File: config.mk
export PLATFORM = ihp-sg13g2
export DESIGN_NAME = baud_tick_gen
export DESIGN_NICKNAME = d
export VERILOG_FILES = /design/src/rtl/baud_tick_gen.sv
export SDC_FILE = /design/constraint.sdc
export NUM_CORES = 1
export LEC_CHECK = 0
export BUFFER_PORTS_ARGS = -buffer_cell sg13g2_buf_2
export CORE_AREA = 22 22 127 130
export CTS_BUF_LIST = sg13g2_buf_8 sg13g2_buf_16
export DETAILED_ROUTE_END_ITERATION = 12
export DIE_AREA = 0 0 149 152
export HOLD_SLACK_MARGIN = 0.12
export SLEW_MARGIN = 25
export SYNTH_ARGS = -nofsm -noshare
export SYNTH_HDL_FRONTEND = slang
export SYNTH_SLANG_ARGS = --single-unit
File: constraint.sdc
create_clock -name clk -period 5.1 [get_ports clk]
set_input_delay 0.255 -clock clk [delete_from_list [all_inputs] [get_ports clk]]
set_output_delay 0.255 -clock clk [all_outputs]
set_load 0.03 [all_outputs]
File: src/rtl/baud_tick_gen.sv
// baud_tick_gen
// Baud-rate tick generator for the UART datapath. A prescale counter divides
// the system clock by a run-time programmable divisor to produce the oversample
// tick. An oversample phase counter then derives the mid-bit and end-of-bit
// ticks from it. The receiver can restart the bit phase on a detected start
// edge using sync_clr.
//
// Parameters
//   DIV_W       width of the divisor register and prescale counter
//   DEFAULT_DIV divisor loaded at reset
//   OVERSAMPLE  oversample ticks per bit (power of two, >= 4)
//
// Ports
//   clk       in   system clock, rising-edge active
//   reset_n   in   asynchronous active-low reset
//   en        in   count enable; low freezes cnt and phase
//   div_load  in   strobe: capture div_in as the new divisor (needs div_in >= 2)
//   div_in    in   new divisor, in clk cycles per oversample tick
//   sync_clr  in   strobe: restart the bit phase from zero
//   os_tick   out  one-cycle pulse every div_cur enabled cycles
//   mid_tick  out  one-cycle pulse at the middle of each bit
//   bit_tick  out  one-cycle pulse at the end of each bit
//   phase     out  current oversample index within the bit
//   div_cur   out  divisor currently in use
//   load_err  out  one-cycle pulse when a div_load is rejected

module baud_tick_gen #(
  parameter int DIV_W       = 16,
  parameter int DEFAULT_DIV = 27,
  parameter int OVERSAMPLE  = 16,
  localparam int PH_W       = $clog2(OVERSAMPLE)
) (
  input  logic             clk,
  input  logic             reset_n,
  input  logic             en,
  input  logic             div_load,
  input  logic [DIV_W-1:0] div_in,
  input  logic             sync_clr,
  output logic             os_tick,
  output logic             mid_tick,
  output logic             bit_tick,
  output logic [PH_W-1:0]  phase,
  output logic [DIV_W-1:0] div_cur,
  output logic             load_err
);

  localparam logic [PH_W-1:0]  PH_LAST   = PH_W'(OVERSAMPLE - 1);
  localparam logic [PH_W-1:0]  PH_MID    = PH_W'(OVERSAMPLE / 2 - 1);
  localparam logic [DIV_W-1:0] DIV_RESET = DIV_W'(DEFAULT_DIV);

  logic [DIV_W-1:0] div_reg;
  logic [DIV_W-1:0] cnt;
  logic             prescale_wrap;
  logic             load_ok;
  logic             load_bad;

  // A divisor below 2 would make the prescaler degenerate, so such loads are
  // refused and only flagged.
  assign prescale_wrap = (cnt == (div_reg - DIV_W'(1)));
  assign load_ok       = div_load && (div_in > DIV_W'(1));
  assign load_bad      = div_load && !(div_in > DIV_W'(1));
  assign div_cur       = div_reg;

  // Ticks default low every edge so each one is a single-cycle pulse. An
  // accepted load outranks sync_clr; both clear the counters, so a load
  // always starts a clean period with the new divisor. The phase counter
  // wraps naturally because OVERSAMPLE is a power of two.
  always_ff @(posedge clk or negedge reset_n) begin
    if (!reset_n) begin
      div_reg  <= DIV_RESET;
      cnt      <= '0;
      phase    <= '0;
      os_tick  <= 1'b0;
      mid_tick <= 1'b0;
      bit_tick <= 1'b0;
      load_err <= 1'b0;
    end else begin
      os_tick  <= 1'b0;
      mid_tick <= 1'b0;
      bit_tick <= 1'b0;
      load_err <= load_bad;
      if (load_ok) begin
        div_reg <= div_in;
        cnt     <= '0;
        phase   <= '0;
      end else if (sync_clr) begin
        cnt     <= '0;
        phase   <= '0;
      end else if (en) begin
        if (prescale_wrap) begin
          cnt      <= '0;
          os_tick  <= 1'b1;
          phase    <= phase + PH_W'(1);
          mid_tick <= (phase == PH_MID);
          bit_tick <= (phase == PH_LAST);
        end else begin
          cnt <= cnt + DIV_W'(1);
        end
      end
    end
  end

endmodule

==> summary.md, run 1 <==
| Metric | Value |
|---|---|
| Status | `completed` |
| Clk pwr share | `28.4%` |
| # rows | `28` |
| Drt first pass iters | `4` |
| CP max FO | `8` |
| Final Instance Count excl. Fillers | `312` |
| Insertion delay to the later sink of the worst-skew pair | `170 ps` |
| Crit end category | `flip-flop` |
| Comb pwr share | `9.8%` |
| Final Hold Fails | `0` |
| P_int | `0.596 mW` |
| Final ANT Viol Nets | `0` |
| PwrDens | `148 nW/um2` |
| Pin count of the biggest net entering global routing | `9` |
| DR WL Metal4 | `70 um` |
| CTS tree | `built` |
| Max frequency | `479 MHz` |
| Metal2 WL | `4070 um` |
| Ratio of cells with drive above 1 in the final layout | `20.5%` |
| Hold path start | `div_in[0]` |
| Reg-to-reg endpoint | `cnt[7]` |
| Die area | `22600 um2` |
| Post-CTS Resized | `0` |
| Peak VDD IR | `1160 uV` |
| Crit Path Class | `reg -> reg` |
| Total CTS buffers | `9` |
| Max-fanout violation count | `0` |
| Hold Crit Class | `in -> reg` |
| Switch share | `17.7%` |
| Initial core utilization | `38.7%` |
| Initial DRC Count | `109` |
| Synth Area per Inst | `17.0 um2` |
| Tap cells | `0` |
| Post-synthesis compound-gate area fraction | `5.20%` |
| I/O pins | `45` |
| Buffers on Ports | `44` |
| Max-slew violations | `0` |
| Main synth FF type | `dfrbpq_1` |
| CP Data Arrival Time | `2140 ps` |
| Remaining DRCs | `0` |
| Mapped Area | `4290 um2` |
| Seq/Total Area, Yosys | `45.7%` |
| RSZ-0062 raised after global routing | `false` |
| Inst Count DP | `303` |
| Synthesis-to-layout area growth | `14.4%` |
| Worst-path clk slew | `30 ps` |
| Clk buf depth | `2` |
| Synth unique cells | `30` |
| Post-synth top area share | `45.7%` |
| Max capacitance violation total | `0` |
| HPWL Detailed | `6440 um` |
| Largest family of logic cells by synthesized area | `simple AND/OR/NAND/NOR gates` |
| WHS | `232 ps` |
| Chip Width | `149 um` |
| CP startpoint kind | `flip-flop` |
| CP Data Required Time | `5150 ps` |
| Cell taking the most area after synthesis | `dfrbpq_1` |
| Synth Register Bits | `40` |
| # clock sinks | `40` |
| R2R cell count | `8` |
| First-pass GRT wire length | `12300 um` |
| Fin Setup TNS | `0 ps` |
| Finish-stage setup viols | `0` |
| Clock Skews | `2.62 ps` |
| R2R setup slack | `3010 ps` |
| Number of global-route vias before repair | `1952` |
| Nets | `335` |
| Mapped Cells | `252` |
| Hold Path Depth | `2` |
| Placeable Area | `11100 um2` |
| DR vias | `1883` |
| Pwr Total | `0.725 mW` |
| H-Tree Depth | `3` |
| CTS root buf | `buf_8` |
| Mux contribution to synthesized area | `7.19%` |
| Placer Congestion | `0.528` |
| Seq pwr share | `61.8%` |
| Synth warnings | `1` |
| Leak | `405 nW` |
| Area contributors post-synth | `dfrbpq_1 (46%), mux2_1 (7.2%), xor2_1 (5.4%), xnor2_1 (4.1%), nor2_1 (3.0%)` |
| Worst Tran Pin Value | `352 ps` |
| XOR/XNOR share of the synthesized area | `9.47%` |
| Mapped Nets | `273` |
| Drt wl/cell | `25.0 um` |
| Metal3 wire length | `3650 um` |
| # Post-CTS Setup Buffers | `0` |
| Die Y | `152 um` |
| Fin crit share | `41.0%` |
| Reg-to-reg critical path startpoint | `div_cur[5]` |
| Routed vias/inst | `6.04` |
| N_diodes | `0` |
| Slew HR | `86.0%` |
| DRT Wirelength | `7790 um` |
| Initial antenna violation count | `0` |
| Total GRT Usage | `4.95%` |
| Cell area after layout | `4910 um2` |
| Cell Area, Placed | `4700 um2` |
| Total congestion overflow | `0` |
| Simple-gate area share of the yosys netlist | `28.8%` |
| Hold_buf cts | `0` |
| Switching power | `0.128 mW` |
| Final min period | `2090 ps` |
| Hold Crit Endpoint | `div_cur[0]` |
## state kept, by name (all words and copies together), names as in the netlist
| register | flops |
|---|---|
| phase | 4 |
| mid_tick | 1 |
| os_tick | 1 |
| load_err | 1 |
| div_cur | 16 |
| bit_tick | 1 |
| cnt | 16 |
## cell type report
cell class              count  area, um2
fillers                   690       6170
multi-input cells         193       2170
flip-flops and latches     40       1960
repair buffers             57        494
clock buffers               9        212
inverters                  13       70.8
## per-stage QoR
stage	worst slack [ps]	utilization [%]
3_5_place_dp	3040	42.4
2_1_floorplan	3390	-
5_1_grt	2860	44.3
6_report	3010	44.3
3_3_place_gp	3120	42.4
4_1_cts	3030	44.3
## cell families (layout without fill, tap and decap cells)
logic type | Yosys count | after routing
xor gates and xnor gates | 28 | 28
and+or+nand+nor | 125 | 125
buffers and inverters | 19 | 79
muxes | 17 | 17
DFF | 40 | 40
AOI/OAI and AO/OA | 23 | 23
## layout by cell type, fill, tap and decap left out, types with 4 or more instances in the layout
master,count
a21oi_1,5
and2_1,5
and3_1,7
and4_1,6
buf_1,13
buf_2,44
buf_8,9
dfrbpq_1,40
inv_1,13
mux2_1,17
nand2_1,17
nand2b_1,9
nand3_1,5
nand3b_1,4
nand4_1,8
nor2_1,18
nor2_2,10
nor2b_1,5
nor3_1,13
nor4_1,8
o21ai_1,13
or4_1,5
xnor2_1,12
xor2_1,16
## cells in the mapped netlist, types with 6 or more instances
library cell / number
nor2_1: 18
nand2_1: 17
nand2b_1: 9
xor2_1: 16
nand4_1: 8
dfrbpq_1: 40
inv_1: 13
and3_1: 7
o21ai_1: 13
xnor2_1: 12
and4_1: 6
nor2_2: 10
nor4_1: 8
nor3_1: 13
mux2_1: 17
## worst max-delay path, cell delays in order (launching register included)
cell	delay (ps)
dfrbpq_1	240
or4_1	270
nor4_1	150
nand4_1	170
mux2_1	200
nand4_1	280
o21ai_1	290
buf_1	290
nor2_2	80
## layer usage
metal   vias up  global-route usage (%)  share of wire, %
Metal1     1034                       -                 -
Metal2      832                    11.7                52
Metal3       17                    8.44                47
Metal4        0                       0              0.90
Metal5        -                       0                 0
## power groups by stage
stage,clock network (mW),registers [mW],logic [mW]
2_1_floorplan,0,0.457,0.0372
3_3_place_gp,0,0.451,0.0711
3_5_place_dp,0,0.452,0.0715
4_1_cts,0.209,0.448,0.0716
5_1_grt,0.220,0.450,0.0773
6_report,0.206,0.448,0.0708
## how the worst max path moves through the flow
| stage | from | slack, ps | depth (start not counted) | end |
|---|---|---|---|---|
| CTS | div_cur[5] | 3030 | 8 | cnt[7] |
| floorplan | div_cur[5] | 3390 | 9 | cnt[11] |
| global placement | div_cur[5] | 3120 | 8 | cnt[7] |
| finish | div_cur[5] | 3010 | 8 | cnt[7] |
| global route | div_cur[5] | 2860 | 8 | cnt[8] |
| detailed placement | div_cur[5] | 3040 | 8 | cnt[8] |
(Power assumes the default switching activity.)
==> inputs of run 2 (changes only) <==
==> constraint.sdc (replaced) <==
create_clock -name clk -period 2 [get_ports clk]
set_input_delay 0.1 -clock clk [delete_from_list [all_inputs] [get_ports clk]]
set_output_delay 0.1 -clock clk [all_outputs]
set_load 0.03 [all_outputs]
==> run 2 against run 1 <==
  * Sequential share of layout area is 1.4 points lower
  * Setup slack worse by 2800 ps
  * First-iteration DRC count is 2.8% lower
  * Largest cell class unchanged
==> summary.md, run 2 (synthesis gave the netlist of run 1 again) <==
| Metric | Value |
|---|---|
| Fin Setup TNS | `0 ps` |
| Routed vias/inst | `6.08` |
| Clock Skews | `2.34 ps` |
| Placer Congestion | `0.526` |
| RSZ-0062 raised after global routing | `false` |
| # Post-CTS Setup Buffers | `0` |
| CP Data Required Time | `2050 ps` |
| Number of global-route vias before repair | `2069` |
| Total congestion overflow | `0` |
| Total GRT Usage | `5.30%` |
| First-pass GRT wire length | `13400 um` |
| Max-fanout violation count | `0` |
| DRT Wirelength | `8350 um` |
| # clock sinks | `40` |
| Die Y | `152 um` |
| Worst-path clk slew | `30 ps` |
| Crit Path Class | `in -> reg` |
| Ratio of cells with drive above 1 in the final layout | `19.9%` |
| Leak | `395 nW` |
| Initial antenna violation count | `0` |
| Peak VDD IR | `3230 uV` |
| Most frequent cells in the layout | `buf_2 (45), dfrbpq_1 (40), nor2_1 (18), buf_1 (18)` |
| Pin count of the biggest net entering global routing | `9` |
| Chip Width | `149 um` |
| PwrDens | `368 nW/um2` |
| N_diodes | `0` |
| Max-slew violations | `0` |
| Nets | `349` |
| Cell Area, Placed | `4740 um2` |
| Max capacitance violation total | `0` |
| Initial DRC Count | `106` |
| HPWL Detailed | `6640 um` |
| Crit end category | `flip-flop` |
| CP max FO | `5` |
| Post-CTS Resized | `0` |
| Slew HR | `84.3%` |
| Final Hold Fails | `0` |
| CP Data Arrival Time | `1850 ps` |
| Fin crit share | `90.1%` |
| Synthesis-to-layout area growth | `18.5%` |
| Hold Crit Class | `in -> reg` |
| Remaining DRCs | `0` |
| Tap cells | `0` |
| H-Tree Depth | `3` |
| Placeable Area | `11100 um2` |
| Die area | `22600 um2` |
| Final ANT Viol Nets | `0` |
| Buffers on Ports | `44` |
| Clk buf depth | `2` |
| I/O pins | `45` |
| DR vias | `1982` |
| Multi-input logic area | `2170 um2` |
| CP startpoint kind | `input port` |
| Status | `completed` |
| # rows | `28` |
| Initial core utilization | `38.7%` |
| Final min period | `1800 ps` |
| Cell area after layout | `5080 um2` |
| Drt first pass iters | `4` |
| Filler Cell Count | `680` |
| Worst Tran Pin Value | `394 ps` |
| CTS tree | `built` |
| Insertion delay to the later sink of the worst-skew pair | `170 ps` |
| Drt wl/cell | `25.6 um` |
| Reg area | `1960 um2` |
| Total CTS buffers | `9` |
| Hold_buf cts | `7` |
| CTS root buf | `buf_8` |
| Leading cell type in the layout, fill and taps excluded | `buf_2` |
| Finish-stage setup viols | `0` |
| Max frequency | `555 MHz` |
## run 2: per-layer routing
layer | share of wire [%] | wire length, um | GRT usage [%]
Metal4 | 2.9 | 246 | 0
Metal5 | 0 | 0 | 0
Metal3 | 45 | 3760 | 8.55
Metal2 | 52 | 4340 | 13.1
## run 2: critical path: stages
cell	delay (ps)
dlygate4sd3_1	360
buf_2	80
nor4_1	230
nand4_1	330
a221oi_1	290
nor3_1	190
nand4_1	90
xor2_1	130
nor2_2	40
## run 2: per-stage QoR
step	std cells	hold WS, ps	total power, mW	util, %	worst slack, ps
after global routing	326	121	1.93	45.9	66.9
after floorplan	252	182	1.26	-	289
after detailed placement	309	248	1.34	42.8	269
after CTS	325	120	1.88	45.8	156
after global placement	309	245	1.34	42.8	311
final	326	130	1.87	45.9	198
## run 2: path summary, 6_finish.rpt
| kind | start | endpoint | slack, ps | cells after the start |
|---|---|---|---|---|
| setup / recovery | div_in[1] | cnt[15] | 200 | 9 |
| hold / removal | div_in[5] | div_cur[5] | 130 | 2 |
| setup reg to reg | div_cur[6] | phase[3] | 250 | 8 |
| hold reg to reg | phase[3] | bit_tick | 320 | 1 |
| max in group asynchronous | reset_n | div_cur[4] | 1350 | 3 |
| min in group asynchronous | reset_n | div_cur[14] | 150 | 1 |
## run 2: final cells by class
class                   count  share of cell area (%)
multi-input cells         193                    42.7
flip-flops and latches     40                    38.5
repair buffers             71                    13.2
clock buffers               9                    4.18
inverters                  13                    1.39
## run 2: report_power, final
group          switching [mW]  internal [mW]
Clock                   0.202          0.330
Combinational           0.109         0.0877
Sequential             0.0285           1.11
Total                   0.340           1.53
==> inputs of run 3 (changes only) <==
--- a/config.mk
+++ b/config.mk
@@ -6,11 +6,12 @@
 export NUM_CORES = 1
 export LEC_CHECK = 0
 export BUFFER_PORTS_ARGS = -buffer_cell sg13g2_buf_2
-export CORE_AREA = 22 22 127 130
+export CORE_AREA = 22 22 111 149
 export CTS_BUF_LIST = sg13g2_buf_8 sg13g2_buf_16
 export DETAILED_ROUTE_END_ITERATION = 12
-export DIE_AREA = 0 0 149 152
+export DIE_AREA = 0 0 133 171
 export HOLD_SLACK_MARGIN = 0.12
+export PLACE_DENSITY_LB_ADDON = 0.08
 export SLEW_MARGIN = 25
 export SYNTH_ARGS = -nofsm -noshare
 export SYNTH_HDL_FRONTEND = slang
==> run 3 against run 2 <==
  * Die area rose by 0.42%
  * Clock power barely moved
  * Flip-flop and latch count did not move
  * Non-clock buffer count rose by 9
  * Via count barely moved
  * Routed wire length rose by 5.3%
  * Utilization rose by 1.1 points
  * Setup slack improved by 28 ps
  * Total power rose by 0.53%
  * Combinational power rose by 6%
  * Worst hold slack improved by 2.0 ps
  * Register-to-register slack got worse by 20 ps
==> summary.md, run 3 (synthesis gave the netlist of run 1 again) <==
| Metric | Value |
|---|---|
| Total GRT Usage | `5.59%` |
| Drt wl/cell | `26.2 um` |
| Hold Path Depth | `2` |
| Reg-to-reg endpoint | `phase[3]` |
| Clk buf depth | `2` |
| Placeable Area | `11100 um2` |
| P_int | `1.54 mW` |
| Max-fanout violation count | `0` |
| Remaining DRCs | `0` |
| Finish-stage setup viols | `0` |
| Leading cell type in the layout, fill and taps excluded | `buf_2` |
| Number of global-route vias before repair | `1972` |
| Max frequency | `564 MHz` |
| Tap cells | `0` |
| Status | `completed` |
| Pwr Total | `1.88 mW` |
| Crit Path Class | `reg -> reg` |
| Worst-path clk slew | `30 ps` |
| Reg area | `1960 um2` |
| Hold Crit Endpoint | `div_cur[8]` |
| Multi-input logic area | `2170 um2` |
| Final worst slack | `226 ps` |
| RSZ-0062 raised after global routing | `false` |
| N_diodes | `0` |
| Chip Width | `133 um` |
| Slew HR | `83.8%` |
| CP max FO | `6` |
| Fin crit share | `88.7%` |
| R2R cell count | `8` |
| R2R setup slack | `230 ps` |
| WHS | `132 ps` |
| Most frequent cells in the layout | `buf_2 (48), dfrbpq_1 (40), nor2_1 (18), buf_1 (18)` |
| Reg-to-reg critical path startpoint | `div_cur[3]` |
| Routed vias/inst | `5.91` |
| Crit end category | `flip-flop` |
| DRT Wirelength | `8790 um` |
| DR vias | `1981` |
| Clk pwr share | `28.2%` |
| Max capacitance violation total | `0` |
| Ratio of cells with drive above 1 in the final layout | `20.3%` |
| Cell area after layout | `5210 um2` |
| Hold Crit Class | `in -> reg` |
| Initial core utilization | `38.7%` |
| CTS root buf | `buf_8` |
| Max-slew violations | `0` |
| Seq pwr share | `60.7%` |
| Die area | `22700 um2` |
| Die Y | `171 um` |
| Clock Skews | `5.51 ps` |
| Initial DRC Count | `112` |
| Total CTS buffers | `9` |
| Worst Tran Pin Value | `406 ps` |
| Synthesis-to-layout area growth | `21.4%` |
| Peak VDD IR | `3990 uV` |
| Final ANT Viol Nets | `0` |
| Placer Congestion | `0.527` |
| CP Data Arrival Time | `1830 ps` |
| H-Tree Depth | `3` |
| Pin count of the biggest net entering global routing | `9` |
| CTS tree | `built` |
| PwrDens | `361 nW/um2` |
| Fin Setup TNS | `0 ps` |
| Final min period | `1770 ps` |
| Metal2 WL | `5310 um` |
| Switching power | `0.342 mW` |
| Setup slack after placement | `144 ps` |
| Final Hold Fails | `0` |
| Filler Cell Count | `661` |
| CP startpoint kind | `flip-flop` |
| Cell Area, Placed | `4750 um2` |
| # clock sinks | `40` |
| First-pass GRT wire length | `13700 um` |
| Insertion delay to the later sink of the worst-skew pair | `180 ps` |
| Buffers on Ports | `44` |
| Total congestion overflow | `0` |
| Drt first pass iters | `4` |
| Metal3 wire length | `3350 um` |
| Leak | `394 nW` |
| DR WL Metal4 | `123 um` |
| Nets | `358` |
| # rows | `33` |
| Hold path start | `div_in[8]` |
| HPWL Detailed | `6950 um` |
| Switch share | `18.2%` |
| I/O pins | `45` |
| Comb pwr share | `11.0%` |
| CP Data Required Time | `2050 ps` |
| Initial antenna violation count | `0` |
[run 3: changes by cell type in the layout (fill, tap and decap cells not counted)]
cell / before / now
buf_2: 45 / 48
dlygate4sd3_1: 8 / 14
[run 3: timing repair]
item	in CTS	in global routing
setup endpoints to repair	0	15
setup buffers	0	2
hold buffers	12	2
gates resized for setup	0	0
endpoints found under the hold margin	14	2
[run 3: layer usage]
metal | global-route usage (%) | part of all wire [%] | up-vias
Metal3 | 7.57 | 38 | 20
Metal1 | - | - | 1083
Metal5 | 0 | 0 | -
Metal2 | 15.9 | 60 | 878
Metal4 | 0 | 1.4 | 0
[run 3: worst max path at each step]
stage / from / end / slack [ps] / depth (start not counted)
6_report: div_cur[3] / phase[3] / 230 / 8
3_5_place_dp: div_cur[3] / cnt[10] / 140 / 8
2_1_floorplan: div_cur[5] / cnt[11] / 290 / 9
4_1_cts: div_in[1] / cnt[15] / 120 / 9
5_1_grt: div_in[1] / cnt[15] / 20 / 9
3_3_place_gp: div_cur[3] / cnt[9] / 180 / 8
[run 3: area by class of cell]
type / instances / area share [%]
Inverter: 13 / 1.36
Sequential cell: 40 / 37.6
Timing Repair Buffer: 80 / 15.3
Clock buffer: 9 / 4.08
Multi-Input combinational cell: 193 / 41.7
[run 3: metrics by stage]
step                cells  utilization [%]
floorplan             252                -
global placement      310             42.9
detailed placement    310             42.9
CTS                   331             46.6
global route          335             47.0
finish                335             47.0
[run 3: worst max-delay path, cell delays in order (launching register included)]
cell and delay, ps:
dfrbpq_1 220, nor2b_1 170, nand3_1 270, or4_1 260
nand4_1 80, nand4_1 140, buf_1 140, nor4_1 180
mux2_1 200
[run 3: power groups by stage]
stage	sequential, mW	combinational [mW]	clock, mW
floorplan	1.17	0.0947	0
global placement	1.15	0.192	0
detailed placement	1.15	0.192	0
CTS	1.14	0.206	0.548
global route	1.15	0.226	0.578
finish	1.14	0.208	0.531
